$ cat src/rtl/proc_pkg.sv
// Constants and state encoding shared by the datapath control blocks.
package proc_pkg;
  typedef enum logic [1:0] {S_IDLE, S_XFER, S_WBACK} seq_state_t;

  localparam int WORD_BYTES = 4;
  localparam int PC_IDX     = 15;
  localparam int NREG       = 16;
  localparam int RA_W       = 4;
endpackage

$ cat src/rtl/lowest_set_bit.sv
// Priority encoder: index of the lowest set bit in vec, plus a valid flag.
module lowest_set_bit #(
  parameter int N = 16,
  parameter int W = 4
) (
  input  logic [N-1:0] vec,
  output logic [W-1:0] idx,
  output logic         valid
);
  always_comb begin
    idx   = '0;
    valid = 1'b0;
    for (int i = N - 1; i >= 0; i--) begin
      if (vec[i]) begin
        idx   = W'(i);
        valid = 1'b1;
      end
    end
  end
endmodule

$ cat src/rtl/ldm_stm_sequencer.sv
// LDM/STM block-transfer sequencer: one register per cycle, then optional base writeback.
// state  | meaning
// IDLE   | waiting for start, all strobes low
// XFER   | servicing the lowest remaining register of the captured list
// WBACK  | single cycle writing the final base to rn (may be suppressed)
module ldm_stm_sequencer #(
  parameter int DATA_W = 32,
  parameter int NREG   = proc_pkg::NREG,
  parameter int RA_W   = proc_pkg::RA_W
) (
  input  logic              clk,
  input  logic              rst_n,
  input  logic              start,
  input  logic              is_load,
  input  logic              up,
  input  logic              pre,
  input  logic              wback,
  input  logic [RA_W-1:0]   rn,
  input  logic [DATA_W-1:0] base,
  input  logic [NREG-1:0]   reg_list,
  output logic [RA_W-1:0]   ra,
  input  logic [DATA_W-1:0] rd,
  output logic [RA_W-1:0]   wa,
  output logic              we,
  output logic [DATA_W-1:0] wd,
  output logic              pc_we,
  output logic [DATA_W-1:0] pc_wd,
  output logic [DATA_W-1:0] mem_addr,
  output logic              mem_we,
  output logic [DATA_W-1:0] mem_wdata,
  input  logic [DATA_W-1:0] mem_rdata,
  output logic              busy,
  output logic              done
);
  import proc_pkg::*;

  localparam int CNT_W = $clog2(NREG + 1);
  localparam logic [DATA_W-1:0] STEP = DATA_W'(WORD_BYTES);

  seq_state_t        state_q, state_d;
  logic [NREG-1:0]   list_q;
  logic [DATA_W-1:0] addr_q, final_q;
  logic              is_load_q, wback_q, wr_base_q;
  logic [RA_W-1:0]   rn_q;

  logic [CNT_W-1:0]  n_cnt;
  logic [DATA_W-1:0] span, first_addr, final_addr;
  logic [RA_W-1:0]   cur_idx;
  logic              cur_valid;
  logic [NREG-1:0]   rest;

  always_comb begin
    n_cnt = '0;
    for (int i = 0; i < NREG; i++) n_cnt = n_cnt + CNT_W'(reg_list[i]);
  end

  assign span = DATA_W'(n_cnt) * STEP;

  always_comb begin
    if (up) first_addr = pre ? base + STEP : base;
    else    first_addr = pre ? base - span : base - span + STEP;
    final_addr = up ? base + span : base - span;
  end

  lowest_set_bit #(.N(NREG), .W(RA_W)) u_lsb (
    .vec   (list_q),
    .idx   (cur_idx),
    .valid (cur_valid)
  );

  assign rest = list_q & ~(NREG'(1) << cur_idx);

  always_ff @(posedge clk or negedge rst_n) begin
    if (!rst_n) state_q <= S_IDLE;
    else        state_q <= state_d;
  end

  always_ff @(posedge clk or negedge rst_n) begin
    if (!rst_n) begin
      list_q    <= '0;
      addr_q    <= '0;
      final_q   <= '0;
      is_load_q <= 1'b0;
      wback_q   <= 1'b0;
      wr_base_q <= 1'b0;
      rn_q      <= '0;
    end else if (state_q == S_IDLE && start) begin
      list_q    <= reg_list;
      addr_q    <= first_addr;
      final_q   <= final_addr;
      is_load_q <= is_load;
      wback_q   <= wback;
      // A loaded base register keeps its loaded value rather than the writeback.
      wr_base_q <= wback && !(is_load && reg_list[rn]);
      rn_q      <= rn;
    end else if (state_q == S_XFER) begin
      list_q <= rest;
      addr_q <= addr_q + STEP;
    end
  end

  always_comb begin
    state_d   = state_q;
    ra        = '0;
    wa        = '0;
    we        = 1'b0;
    wd        = '0;
    pc_we     = 1'b0;
    pc_wd     = '0;
    mem_addr  = '0;
    mem_we    = 1'b0;
    mem_wdata = '0;
    busy      = 1'b0;
    done      = 1'b0;
    case (state_q)
      S_IDLE: begin
        if (start) state_d = (reg_list != '0) ? S_XFER : S_WBACK;
      end
      S_XFER: begin
        busy     = 1'b1;
        mem_addr = addr_q;
        if (cur_valid) begin
          if (!is_load_q) begin
            ra        = cur_idx;
            mem_we    = 1'b1;
            mem_wdata = rd;
          end else if (cur_idx == RA_W'(PC_IDX)) begin
            pc_we = 1'b1;
            pc_wd = mem_rdata;
          end else begin
            we = 1'b1;
            wa = cur_idx;
            wd = mem_rdata;
          end
        end
        if (rest == '0) begin
          state_d = wback_q ? S_WBACK : S_IDLE;
          done    = !wback_q;
        end
      end
      S_WBACK: begin
        busy    = 1'b1;
        done    = 1'b1;
        state_d = S_IDLE;
        if (wr_base_q) begin
          we = 1'b1;
          wa = rn_q;
          wd = final_q;
        end
      end
      default: state_d = S_IDLE;
    endcase
  end
endmodule

$ cat config.mk
export PLATFORM = asap7
export DESIGN_NAME = ldm_stm_sequencer
export DESIGN_NICKNAME = d
export VERILOG_FILES = /design/src/rtl/proc_pkg.sv /design/src/rtl/lowest_set_bit.sv /design/src/rtl/ldm_stm_sequencer.sv
export SDC_FILE = /design/constraint.sdc
export NUM_CORES = 1
export LEC_CHECK = 0
export BUFFER_PORTS_ARGS = -buffer_cell BUFx2_ASAP7_75t_R
export CORE_MARGIN = 1
export CORE_UTILIZATION = 40
export CORNER = TC
export CTS_BUF_LIST = BUFx8_ASAP7_75t_R
export DETAILED_ROUTE_END_ITERATION = 6
export MAX_ROUTING_LAYER = M5
export PLACE_DENSITY_LB_ADDON = 0.3
export SYNTH_ARGS = -nofsm -noshare
export SYNTH_HDL_FRONTEND = slang
export SYNTH_HIERARCHICAL = 1
export SYNTH_MINIMUM_KEEP_SIZE = 0
export SYNTH_SLANG_ARGS = --single-unit
$ cat constraint.sdc
# times in ps, capacitances in fF
create_clock -name clk -period 2380 [get_ports clk]
set_input_delay 714 -clock clk [delete_from_list [all_inputs] [get_ports clk]]
set_output_delay 714 -clock clk [all_outputs]
set_load 2 [all_outputs]
==> summary.md, run 1 <==
| Metric | Value |
|---|---|
| Min-delay src | final_q[1] |
| FP Rows | 72 |
| Starting density of the core | 40.6% |
| Final setup viols | 0 |
| Final hold vios | 0 |
| Core area | 382 um2 |
| Number of global-route vias before repair | 11836 |
| Crit path time final | 1701 ps |
| CTS Hold Bufs | 0 |
| Gpl congestion | 0.686 |
| Max Transition Viols Final | 0 |
| Final cell area excluding filler cells | 179 um2 |
| Number of buffers created by CTS | 9 |
| Maxcap violations | 0 |
| Post-Syn Area | 155 um2 |
| Pre-CTS setup slack | 622 ps |
| Worst EP required | 2420 ps |
| Slowest cell on crit path | OAI21x1 |
| Number of diodes | 0 |
| Worst Hold Class | flop to flop |
| Final Non-Filler Cells | 1739 |
| Post-CTS setup buffer count | 0 |
| Proportion of layout cells with a drive suffix above 1 | 40.5% |
| Crit share post-route | 71.5% |
| Reg2Reg Launch Point | addr_q[3] |
| Slowest Stage Delay on Critical Path | 96 ps |
| WP buf/inv | 5 |
| Global-route wire length before repair | 6870 um |
| Clk sinks | 89 |
| Slew @ Worst Pin | 269 ps |
| WL final | 4550 um |
| CTS Root Cell | BUFx8 |
| R2R setup slack | 1747 ps |
| Port Buffer Count | 263 |
| DRT antenna net count | 0 |
| Ys async rst share | 100% |
| Longest Clk Path Bufs | 2 |
| Sequential share of the synthesized area | 21.8% |
| Max Clk Rate | 588 MHz |
| CTS H-Tree Depth | 3 |
| Rel. slew slack | 16.0% |
| Crit path DAT | 1741 ps |
| Unrepaired setup endpoints after global routing | no |
| Post-layout util | 46.8% |
| CP most frequent cell | FAx1 |
| Overall power | 0.408 mW |
| R2R Path End | addr_q[31] |
| DR vias | 13485 |
| Synthesis-stage register bit count | 89 |
| Outcome | completed |
| Layout area overhead | 15.4% |
| GRT Total Usage | 14.8% |
| Distinct cells, synth | 39 |
| Final #Nets | 1727 |
| Die Area | 470 um2 |
| Hold slack | 56.0 ps |
| Die Y | 21.7 um |
| Critical path startpoint category | input port |
| Routed WL per cell | 2.62 um |
| Ys Warns | 33 |
| Largest net degree at the start of global routing | 73 |
| Crit. End Element | flop |
| Total negative slack | 0 ps |
| Static leakage | 136 nW |
| R2R cell count | 12 |
| Post-Syn Instances | 1311 |
| Clk Latency, worst-skew pair | 58 ps |
| CP Cell Sequence | BUFx2, FAx1, FAx1, INVx1, FAx1, INVx1, FAx1, AND2x2, FAx1, INVx1, FAx1, INVx1, FAx1, OR2x2, OA31x2, OAI21x1, NAND2x1, AO222x2, OR5x1, XNOR2x2, AND2x2, OA211x2 |
| Crit Path Max Fanout | 28 |
| CP delay by family, top | adder cells |
| Worst-path clk slew | 18 ps |
| Post-Place Cells | 1723 |
| Pre-Repair DR Iteration Count | 4 |
| Remaining Overflow, GRT | 0 |
| Mean Syn Cell Area | 0.118 um2 |
| Vias per std cell | 7.75 |
| PwrDens | 2280 nW/um2 |
| CTS tree | done |
| Residual DRC | 0 |
| CP Class | input port to flop |
| Clock skew | 4.39 ps |
| Post-DP HPWL | 3660 um |
| Worst path depth | 22 |
| Horiz. Die Dim | 21.7 um |
| Hold worst-path end | final_q[1] |
| Post_cts resized | 0 |
| Top FF cell, synth | DFFASRHQNx1 |
| # fillers | 2088 |
| Starting DRT DRC Count | 415 |
| WHS Path Cells | 1 |
| Ports | 264 |
| Area after DPL | 176 um2 |
| Post-route setup slack | 679 ps |
| Max rail drop VDD | 770 uV |
## Yosys cell counts (all sizes together), types with 3 or more instances
cell type,number,area (um2)
OR5,7,0.816
AO21,119,10.4
AOI22,6,0.875
AOI211,18,3.15
AOI21,25,2.92
NOR2,67,5.86
OR2,22,1.92
AO32,21,2.45
AND5,17,1.98
OR3,46,4.02
OA21,45,4.59
OA31,6,1.31
AO22,46,6.04
OA211,34,3.97
AND3,78,6.82
NAND2,55,4.81
AND4,31,3.16
OR4,26,2.65
NAND3,7,1.12
AO31,7,1.63
BUF,92,6.74
INV,144,6.30
OA222,3,0.525
XOR2,30,4.81
OAI21,31,3.62
AO211,4,0.933
XNOR2,61,9.78
AND2,141,12.3
DFFASRHQN,89,33.7
FA,14,2.86
NOR3,7,1.12
## worst register-to-register path, stage by stage, from the launching register on
cell         delay (ps)
DFFASRHQNx1          82
OR4x1                57
OR4x1                59
OR4x1                60
OR4x1                53
OR3x1                45
OR3x1                47
OR4x1                57
OR3x1                49
OR4x1                46
OR2x2                25
AO21x1               22
OA31x2               28
## power breakdown
group / total, mW / internal, mW / leakage (nW) / switching [mW]
registers: 0.0953 / 0.0743 / 15.6 / 0.0210
logic: 0.279 / 0.130 / 117 / 0.149
clock network: 0.0340 / 0.0168 / 3.16 / 0.0172
total: 0.408 / 0.221 / 136 / 0.187
## layout by cell type, fill, tap and decap left out, types with 10 or more instances in the layout
master       netlist  final
INVx1            144    144
NAND2x1           55     55
DFFASRHQNx1       89     89
OA211x2           34     34
AND5x1            17     17
AO22x1            46     46
XNOR2x2           61     61
AO21x1           119    119
BUFx2             91    262
OR4x1             26     26
AO32x1            21     21
AOI21x1           25     25
BUFx3              0     10
BUFx8              0     11
OR3x1             46     46
AOI211x1          18     18
NOR2x1            67     67
AND4x1            31     31
OAI21x1           31     31
TIEHIx1            1     89
XOR2x2            30     30
FAx1              14     14
OR2x2             22     22
OA21x2            45     45
AND3x1            78     78
AND2x2           141    141
## sequential cells by signal, summed over array words and instances, names as in the netlist
register and flops:
is_load_q 1, wback_q 1, final_q 32, addr_q 32, wr_base_q 1, list_q 16
rn_q 4, state_q 2
## logic make-up after synthesis
family / share of synthesized area (%)
AND/OR/NAND/NOR: 30.1
adder cells (fa/ha/maj): 2.01
flip-flops: 21.8
buffers and inverters: 8.41
other: 0.0282
AO/OA/AOI/OAI: 28.3
XOR/XNOR: 9.41
## worst max-delay path by stage
| stage | from | end | slack (ps) |
|---|---|---|---|
| 6_report | reg_list[1] | addr_q[25] | 679 |
| 5_1_grt | reg_list[1] | addr_q[31] | 624 |
| 4_1_cts | reg_list[1] | addr_q[25] | 682 |
| 3_5_place_dp | reg_list[1] | addr_q[25] | 622 |
| 3_3_place_gp | reg_list[1] | addr_q[25] | 631 |
| 2_1_floorplan | reg_list[7] | addr_q[31] | 742 |
## per-layer routing
metal / share of wire [%] / routed length (um) / vias to the layer above / global-route usage [%]
M5: 3.1 / 141 / 0 / 2.55
M3: 42 / 1930 / 1023 / 19.8
M6: 0 / 0 / 0 / -
M2: 42 / 1900 / 7287 / 29.8
M4: 13 / 575 / 144 / 3.93
M1: - / - / 5031 / -
M7: 0 / 0 / - / -
## final cells by class
type | count | area [um2] | share of cell area [%]
clock inverters | 5 | 0.671 | 0.375
inverters | 144 | 6.30 | 3.52
tie cells | 89 | 3.89 | 2.18
repair buffers | 272 | 20.0 | 11.2
flip-flops and latches | 89 | 33.7 | 18.9
multi-input cells | 985 | 108 | 60.5
well taps | 144 | 4.20 | 2.35
clock buffers | 11 | 1.92 | 1.08
Power figures use the tool's default switching activity.
==> run 2, diff against run 1 <==
--- a/config.mk
+++ b/config.mk
@@ -5,6 +5,7 @@
 export SDC_FILE = /design/constraint.sdc
 export NUM_CORES = 1
 export LEC_CHECK = 0
+export ABC_AREA = 1
 export BUFFER_PORTS_ARGS = -buffer_cell BUFx2_ASAP7_75t_R
 export CORE_MARGIN = 1
 export CORE_UTILIZATION = 40
==> constraint.sdc (replaced) <==
# times in ps, capacitances in fF
create_clock -name clk -period 1510 [get_ports clk]
set_input_delay 453 -clock clk [delete_from_list [all_inputs] [get_ports clk]]
set_output_delay 453 -clock clk [all_outputs]
set_load 2 [all_outputs]
==> summary.md, run 2 <==
| Metric | Value |
|---|---|
| Number of global-route vias before repair | 12135 (was 11836) |
| Maxcap violations | 0 (unchanged) |
| Commonest cells after routing, fill and taps aside | BUFx2, INVx1, AND2x2 (unchanged) |
| Clock skew | 4.70 ps (was 4.39 ps) |
| FP Rows | 73 (was 72) |
| Die Y | 21.9 um (was 21.7 um) |
| Final #Nets | 1848 (was 1727) |
| Switching power | 0.326 mW (was 0.187 mW) |
| CTS tree | done (unchanged) |
| Post-DP HPWL | 3750 um (was 3660 um) |
| Most area-consuming cells after synthesis | DFFASRHQNx1, AND2x2, AO21x1 (unchanged) |
| Worst-path clk slew | 18 ps (about the same) |
| Top FF cell, synth | DFFASRHQNx1 (unchanged) |
| GRT Total Usage | 14.6% (was 14.8%) |
| Max Transition Viols Final | 0 (unchanged) |
| Min-delay src | final_q[21] (was final_q[1]) |
| Max rail drop VDD | 1620 uV (was 770 uV) |
| Post-Syn Area | 158 um2 (was 155 um2) |
| Share of Yosys cell area claimed by the top area cell type | 21.3% (was 21.8%) |
| Largest net degree at the start of global routing | 87 (was 73) |
| Number of diodes | 0 (unchanged) |
| Ports | 264 (unchanged) |
| Die Area | 479 um2 (was 470 um2) |
| Residual DRC | 0 (unchanged) |
| Post-Syn Instances | 1418 (was 1311) |
| Proportion of layout cells with a drive suffix above 1 | 33.8% (was 40.5%) |
| Total negative slack | 0 ps (unchanged) |
| R2R cell count | 23 (was 12) |
| Cell Int Power | 0.351 mW (was 0.221 mW) |
| Vias per std cell | 7.46 (was 7.75) |
| Clock power share | 7.8% (was 8.3%) |
| Core area | 391 um2 (was 382 um2) |
| Global-route wire length before repair | 6870 um (about the same) |
| Routed WL per cell | 2.46 um (was 2.62 um) |
| Gpl congestion | 0.661 (was 0.686) |
| Most common cell after layout, fill and taps aside | BUFx2 (unchanged) |
| Clk Latency, worst-skew pair | 58 ps (about the same) |
| Distinct cells, synth | 46 (was 39) |
| PwrDens | 3690 nW/um2 (was 2280 nW/um2) |
| Slowest cell on crit path | FAx1 (was OAI21x1) |
| Area of the multi-input gates | 109 um2 (was 108 um2) |
| CP delay by family, top | adder cells (unchanged) |
| Seq pwr share | 21.5% (was 23.3%) |
| WP buf/inv | 7 (was 5) |
| Max Clk Rate | 732 MHz |
| R2R setup slack | 901 ps (was 1747 ps) |
| Top-count cell post-synth | INVx1 (unchanged) |
| Final setup viols | 0 (unchanged) |
| DRT antenna net count | 0 (unchanged) |
| Final cell area excluding filler cells | 183 um2 (was 179 um2) |
| CP Class | input port to flop (unchanged) |
| Ys async rst share | 100% (unchanged) |
| Pre-Repair DR Iteration Count | 4 (unchanged) |
| DR vias | 13891 (was 13485) |
| Post-synth top cells | INVx1, AND2x2, AO21x1 (unchanged) |
| Worst EP required | 1548 ps (was 2420 ps) |
| CP most frequent cell | FAx1 (unchanged) |
| Critical path startpoint category | input port (unchanged) |
| Combinational group share of total power | 70.7% (was 68.3%) |
| Synth area leader | DFFASRHQNx1 (unchanged) |
| Top flop regs | addr_q: 32 flops, final_q: 32 flops, list_q: 16 flops (unchanged) |
| CTS Hold Bufs | 0 (unchanged) |
| Slowest Stage Delay on Critical Path | 80 ps (was 96 ps) |
| WHS Path Cells | 1 (unchanged) |
| # fillers | 2158 (was 2088) |
| Mean Syn Cell Area | 0.112 um2 (was 0.118 um2) |
| Worst Hold Class | flop to flop (unchanged) |
| R2R Path End | addr_q[25] (was addr_q[31]) |
| Clk sinks | 89 (unchanged) |
| Final hold vios | 0 (unchanged) |
| Starting DRT DRC Count | 410 (was 415) |
| Reg2Reg Launch Point | addr_q[2] (was addr_q[3]) |
| Sw Share | 48.2% (was 45.7%) |
| Hold slack | 56.9 ps (was 56.0 ps) |
| Ys Warns | 33 (unchanged) |
| Static leakage | 134 nW (was 136 nW) |
| Slew @ Worst Pin | 266 ps (was 269 ps) |
| Crit. End Element | flop (unchanged) |
| Starting density of the core | 40.5% (was 40.6%) |
| Crit path time final | 1366 ps |
| Crit Path Max Fanout | 7 (was 28) |
| Hold worst-path end | final_q[21] (was final_q[1]) |
| CTS H-Tree Depth | 3 (unchanged) |
| Unrepaired setup endpoints after global routing | no (unchanged) |
| Crit path DAT | 1403 ps (was 1741 ps) |
| Layout area overhead | 15.8% (was 15.4%) |
| Rel. slew slack | 17.0% (was 16.0%) |
| Synthesis-stage register bit count | 89 (unchanged) |
| Outcome | completed (unchanged) |
| Sequential share of the synthesized area | 21.3% (was 21.8%) |
| Number of buffers created by CTS | 9 (unchanged) |
| Horiz. Die Dim | 21.9 um (was 21.7 um) |
| Post-CTS setup buffer count | 0 (unchanged) |
| Longest Clk Path Bufs | 2 (unchanged) |
| Crit share post-route | 90.4% |
| Post_cts resized | 0 (unchanged) |
| Area after DPL | 180 um2 (was 176 um2) |
| Port Buffer Count | 263 (unchanged) |
| Remaining Overflow, GRT | 0 (unchanged) |
| WL final | 4580 um (was 4550 um) |
| FF+latch area | 33.7 um2 (unchanged) |
| CTS Root Cell | BUFx8 (unchanged) |
## run 2: logic make-up (layout without fill, tap and decap cells)
family,count (synthesis),count (layout),synth area share (%)
buffers and inverters,301,511,9.90
adders and majority gates,16,16,1.98
AOI/OAI and AO/OA,382,382,26.3
xor gates and xnor gates,71,71,7.21
DFF,89,89,21.3
other,1,89,0.0276
and+or+nand+nor,558,558,33.2
## run 2: worst max path at each step
stage                startpoint    endpoint  slack (ps)  depth (start not counted)
floorplan           reg_list[7]  addr_q[29]         180                         25
global placement    reg_list[7]  addr_q[23]         104                         26
detailed placement  reg_list[9]  addr_q[23]          83                         26
CTS                 reg_list[9]  addr_q[23]         146                         26
global route        reg_list[9]  addr_q[29]         104                         26
finish              reg_list[9]  addr_q[23]         144                         26
## run 2: worst register-to-register path, delay by kind of cell, from the launching register on
family           cells  stage delay [ps]
flip-flops           1               82
AO/OA/AOI/OAI        2               34
XOR/XNOR             1               24
AND/OR/NAND/NOR     20              451
## run 2: power by group through the flow
stage / logic, mW / clock network [mW] / registers, mW
final: 0.478 / 0.0530 / 0.146
after global routing: 0.502 / 0.0557 / 0.147
after CTS: 0.479 / 0.0532 / 0.145
after detailed placement: 0.477 / 0 / 0.147
after global placement: 0.474 / 0 / 0.147
after floorplan: 0.390 / 0 / 0.143
## run 2: layout make-up
| cell class | count | share of cell area [%] |
|---|---|---|
| Clock buffer | 10 | 0.955 |
| Timing Repair Buffer | 268 | 10.7 |
| Tie cell | 89 | 2.13 |
| Inverter | 227 | 5.48 |
| Clock inverter | 6 | 0.557 |
| Sequential cell | 89 | 18.4 |
| Multi-Input combinational cell | 1027 | 59.4 |
| Tap cell | 146 | 2.32 |
## run 2: through the flow
step / utilization (%) / setup slack [ps] / instances / power (mW)
final: 46.9 / 144 / 1862 / 0.677
after global routing: 46.9 / 104 / 1862 / 0.705
after CTS: 46.9 / 146 / 1862 / 0.677
after detailed placement: 46.2 / 82.7 / 1846 / 0.625
after global placement: 46.2 / 104 / 1846 / 0.621
after floorplan: - / 180 / 1506 / 0.533
## run 2: per-layer routing
metal	vias up	wire, um	GRT usage [%]
M7	-	0	-
M6	0	0	-
M5	0	170	2.95
M4	154	535	3.21
M3	999	1960	19.9
M2	7539	1910	29.2
M1	5199	-	-
==> run 3, diff against run 2 <==
--- a/config.mk
+++ b/config.mk
@@ -12,7 +12,6 @@
 export CORNER = TC
 export CTS_BUF_LIST = BUFx8_ASAP7_75t_R
 export DETAILED_ROUTE_END_ITERATION = 6
-export MAX_ROUTING_LAYER = M5
 export PLACE_DENSITY_LB_ADDON = 0.3
 export SYNTH_ARGS = -nofsm -noshare
 export SYNTH_HDL_FRONTEND = slang
==> summary.md, run 3 (synthesis results as in run 2) <==
| Metric | Value |
|---|---|
| Pre-CTS setup slack | 89.9 ps (was 82.7 ps) |
| Gpl congestion | 0.603 (was 0.661) |
| Number of diodes | 0 (unchanged) |
| Residual DRC | 0 (unchanged) |
| Ports | 264 (unchanged) |
| CP delay by family, top | adder cells (unchanged) |
| Clk sinks | 89 (unchanged) |
| Crit path DAT | 1393 ps (was 1403 ps) |
| Crit path time final | 1356 ps (was 1366 ps) |
| R2R setup slack | 903 ps (was 901 ps) |
| M4 wire length | 590 um (was 535 um) |
| CTS Root Cell | BUFx8 (unchanged) |
| Outcome | completed (unchanged) |
| Final hold vios | 0 (unchanged) |
| Horiz. Die Dim | 21.9 um (unchanged) |
| Die Area | 479 um2 (unchanged) |
| Overall power | 0.679 mW (was 0.677 mW) |
| Number of global-route vias before repair | 12239 (was 12135) |
| Clock skew | 3.70 ps (was 4.70 ps) |
| Layout area overhead | 16.0% (was 15.8%) |
| Post_cts resized | 0 (unchanged) |
| Starting DRT DRC Count | 323 (was 410) |
| Commonest cells after routing, fill and taps aside | BUFx2, INVx1, AND2x2 (unchanged) |
| Proportion of layout cells with a drive suffix above 1 | 33.8% (about the same) |
| Longest Clk Path Bufs | 2 (unchanged) |
| Starting density of the core | 40.5% (unchanged) |
| Area after DPL | 180 um2 (unchanged) |
| Final cell area excluding filler cells | 184 um2 (was 183 um2) |
| Pre-Repair DR Iteration Count | 4 (unchanged) |
| Maxcap violations | 0 (unchanged) |
| CP Class | input port to flop (unchanged) |
| DRT M2 WL | 1830 um (was 1910 um) |
| Number of buffers created by CTS | 9 (unchanged) |
| Crit Path Max Fanout | 6 (was 7) |
| Unrepaired setup endpoints after global routing | no (unchanged) |
| Final #Nets | 1849 (was 1848) |
| Post-DP HPWL | 3760 um (was 3750 um) |
| Crit share post-route | 89.8% (was 90.4%) |
| Routed WL per cell | 2.47 um (was 2.46 um) |
| Max rail drop VDD | 1300 uV (was 1620 uV) |
| Final setup viols | 0 (unchanged) |
| Clk Latency, worst-skew pair | 58 ps (about the same) |
| CTS Hold Bufs | 0 (unchanged) |
| Global-route wire length before repair | 6850 um (was 6870 um) |
| DR vias | 13860 (was 13891) |
| Core area | 391 um2 (unchanged) |
| Max Transition Viols Final | 0 (unchanged) |
| Post-route setup slack | 154 ps (was 144 ps) |
| Vias per std cell | 7.44 (was 7.46) |
| DR WL M3 | 2020 um (was 1960 um) |
| Max Clk Rate | 738 MHz (was 732 MHz) |
| Critical path startpoint category | input port (unchanged) |
| Remaining Overflow, GRT | 0 (unchanged) |
| Slew @ Worst Pin | 269 ps (was 266 ps) |
| Largest net degree at the start of global routing | 87 (unchanged) |
| Worst EP required | 1547 ps (was 1548 ps) |
| Rel. slew slack | 15.8% (was 17.0%) |
| Slowest cell on crit path | FAx1 (unchanged) |
| Slowest Stage Delay on Critical Path | 109 ps (was 80 ps) |
| WL final | 4590 um (was 4580 um) |
| CTS H-Tree Depth | 3 (unchanged) |
| Die Y | 21.9 um (unchanged) |
| DRT antenna net count | 0 (unchanged) |
| Crit. End Element | flop (unchanged) |
| Worst-path clk slew | 19 ps (was 18 ps) |
| Worst Hold Class | flop to flop (unchanged) |
| Post-CTS setup buffer count | 0 (unchanged) |
| CTS tree | done (unchanged) |
| GRT Total Usage | 11.2% (was 14.6%) |
| Most common cell after layout, fill and taps aside | BUFx2 (unchanged) |
| PwrDens | 3700 nW/um2 (was 3690 nW/um2) |
| WP buf/inv | 8 (was 7) |
| Port Buffer Count | 263 (unchanged) |
| Static leakage | 135 nW (was 134 nW) |
| Hold slack | 56.9 ps (about the same) |
| Total negative slack | 0 ps (unchanged) |
| Top flop regs | addr_q: 32 flops, final_q: 32 flops, list_q: 16 flops (unchanged) |
| FP Rows | 73 (unchanged) |
[run 3: cell types whose count changed in the layout (fill, tap and decap cells not counted), sizes merged]
cell / change
BUF: +1
[run 3: final cells by class]
type,instances,area (um2)
Fill cell,2143,207
Multi-Input combinational cell,1027,109
Sequential cell,89,33.7
Timing Repair Buffer,269,20.1
Inverter,227,10.0
Tap cell,146,4.26
Tie cell,89,3.89
Clock buffer,10,1.75
Clock inverter,6,1.01
[run 3: report_power, final]
part           leakage [nW]  internal [mW]  total (mW)  switching (mW)
clock network          3.11         0.0249      0.0529          0.0281
registers              15.6          0.120       0.146          0.0258
logic                   116          0.207       0.480           0.273
[run 3: per-stage QoR]
step	util, %	cells
floorplan	-	1506
global placement	46.2	1846
detailed placement	46.2	1846
CTS	46.9	1862
global route	47.0	1863
finish	47.0	1863
[run 3: routing by layer]
layer / up-vias / share of wire, % / GRT usage (%)
M7: - / 0 / 0
M6: 0 / 0 / 0
M5: 0 / 3.5 / 2.74
M4: 165 / 13 / 3.56
M3: 1008 / 44 / 20.3
M2: 7484 / 40 / 28.7
M1: 5203 / - / -
[run 3: path summary, 6_finish.rpt]
kind	from	to	cells past startpoint
setup / recovery	reg_list[7]	addr_q[13]	26
setup reg to reg	addr_q[2]	addr_q[25]	23
hold reg to reg	final_q[21]	final_q[21]	1
min in group asynchronous	rst_n	addr_q[28]	1
hold / removal	final_q[21]	final_q[21]	1
max in group asynchronous	rst_n	list_q[3]	2
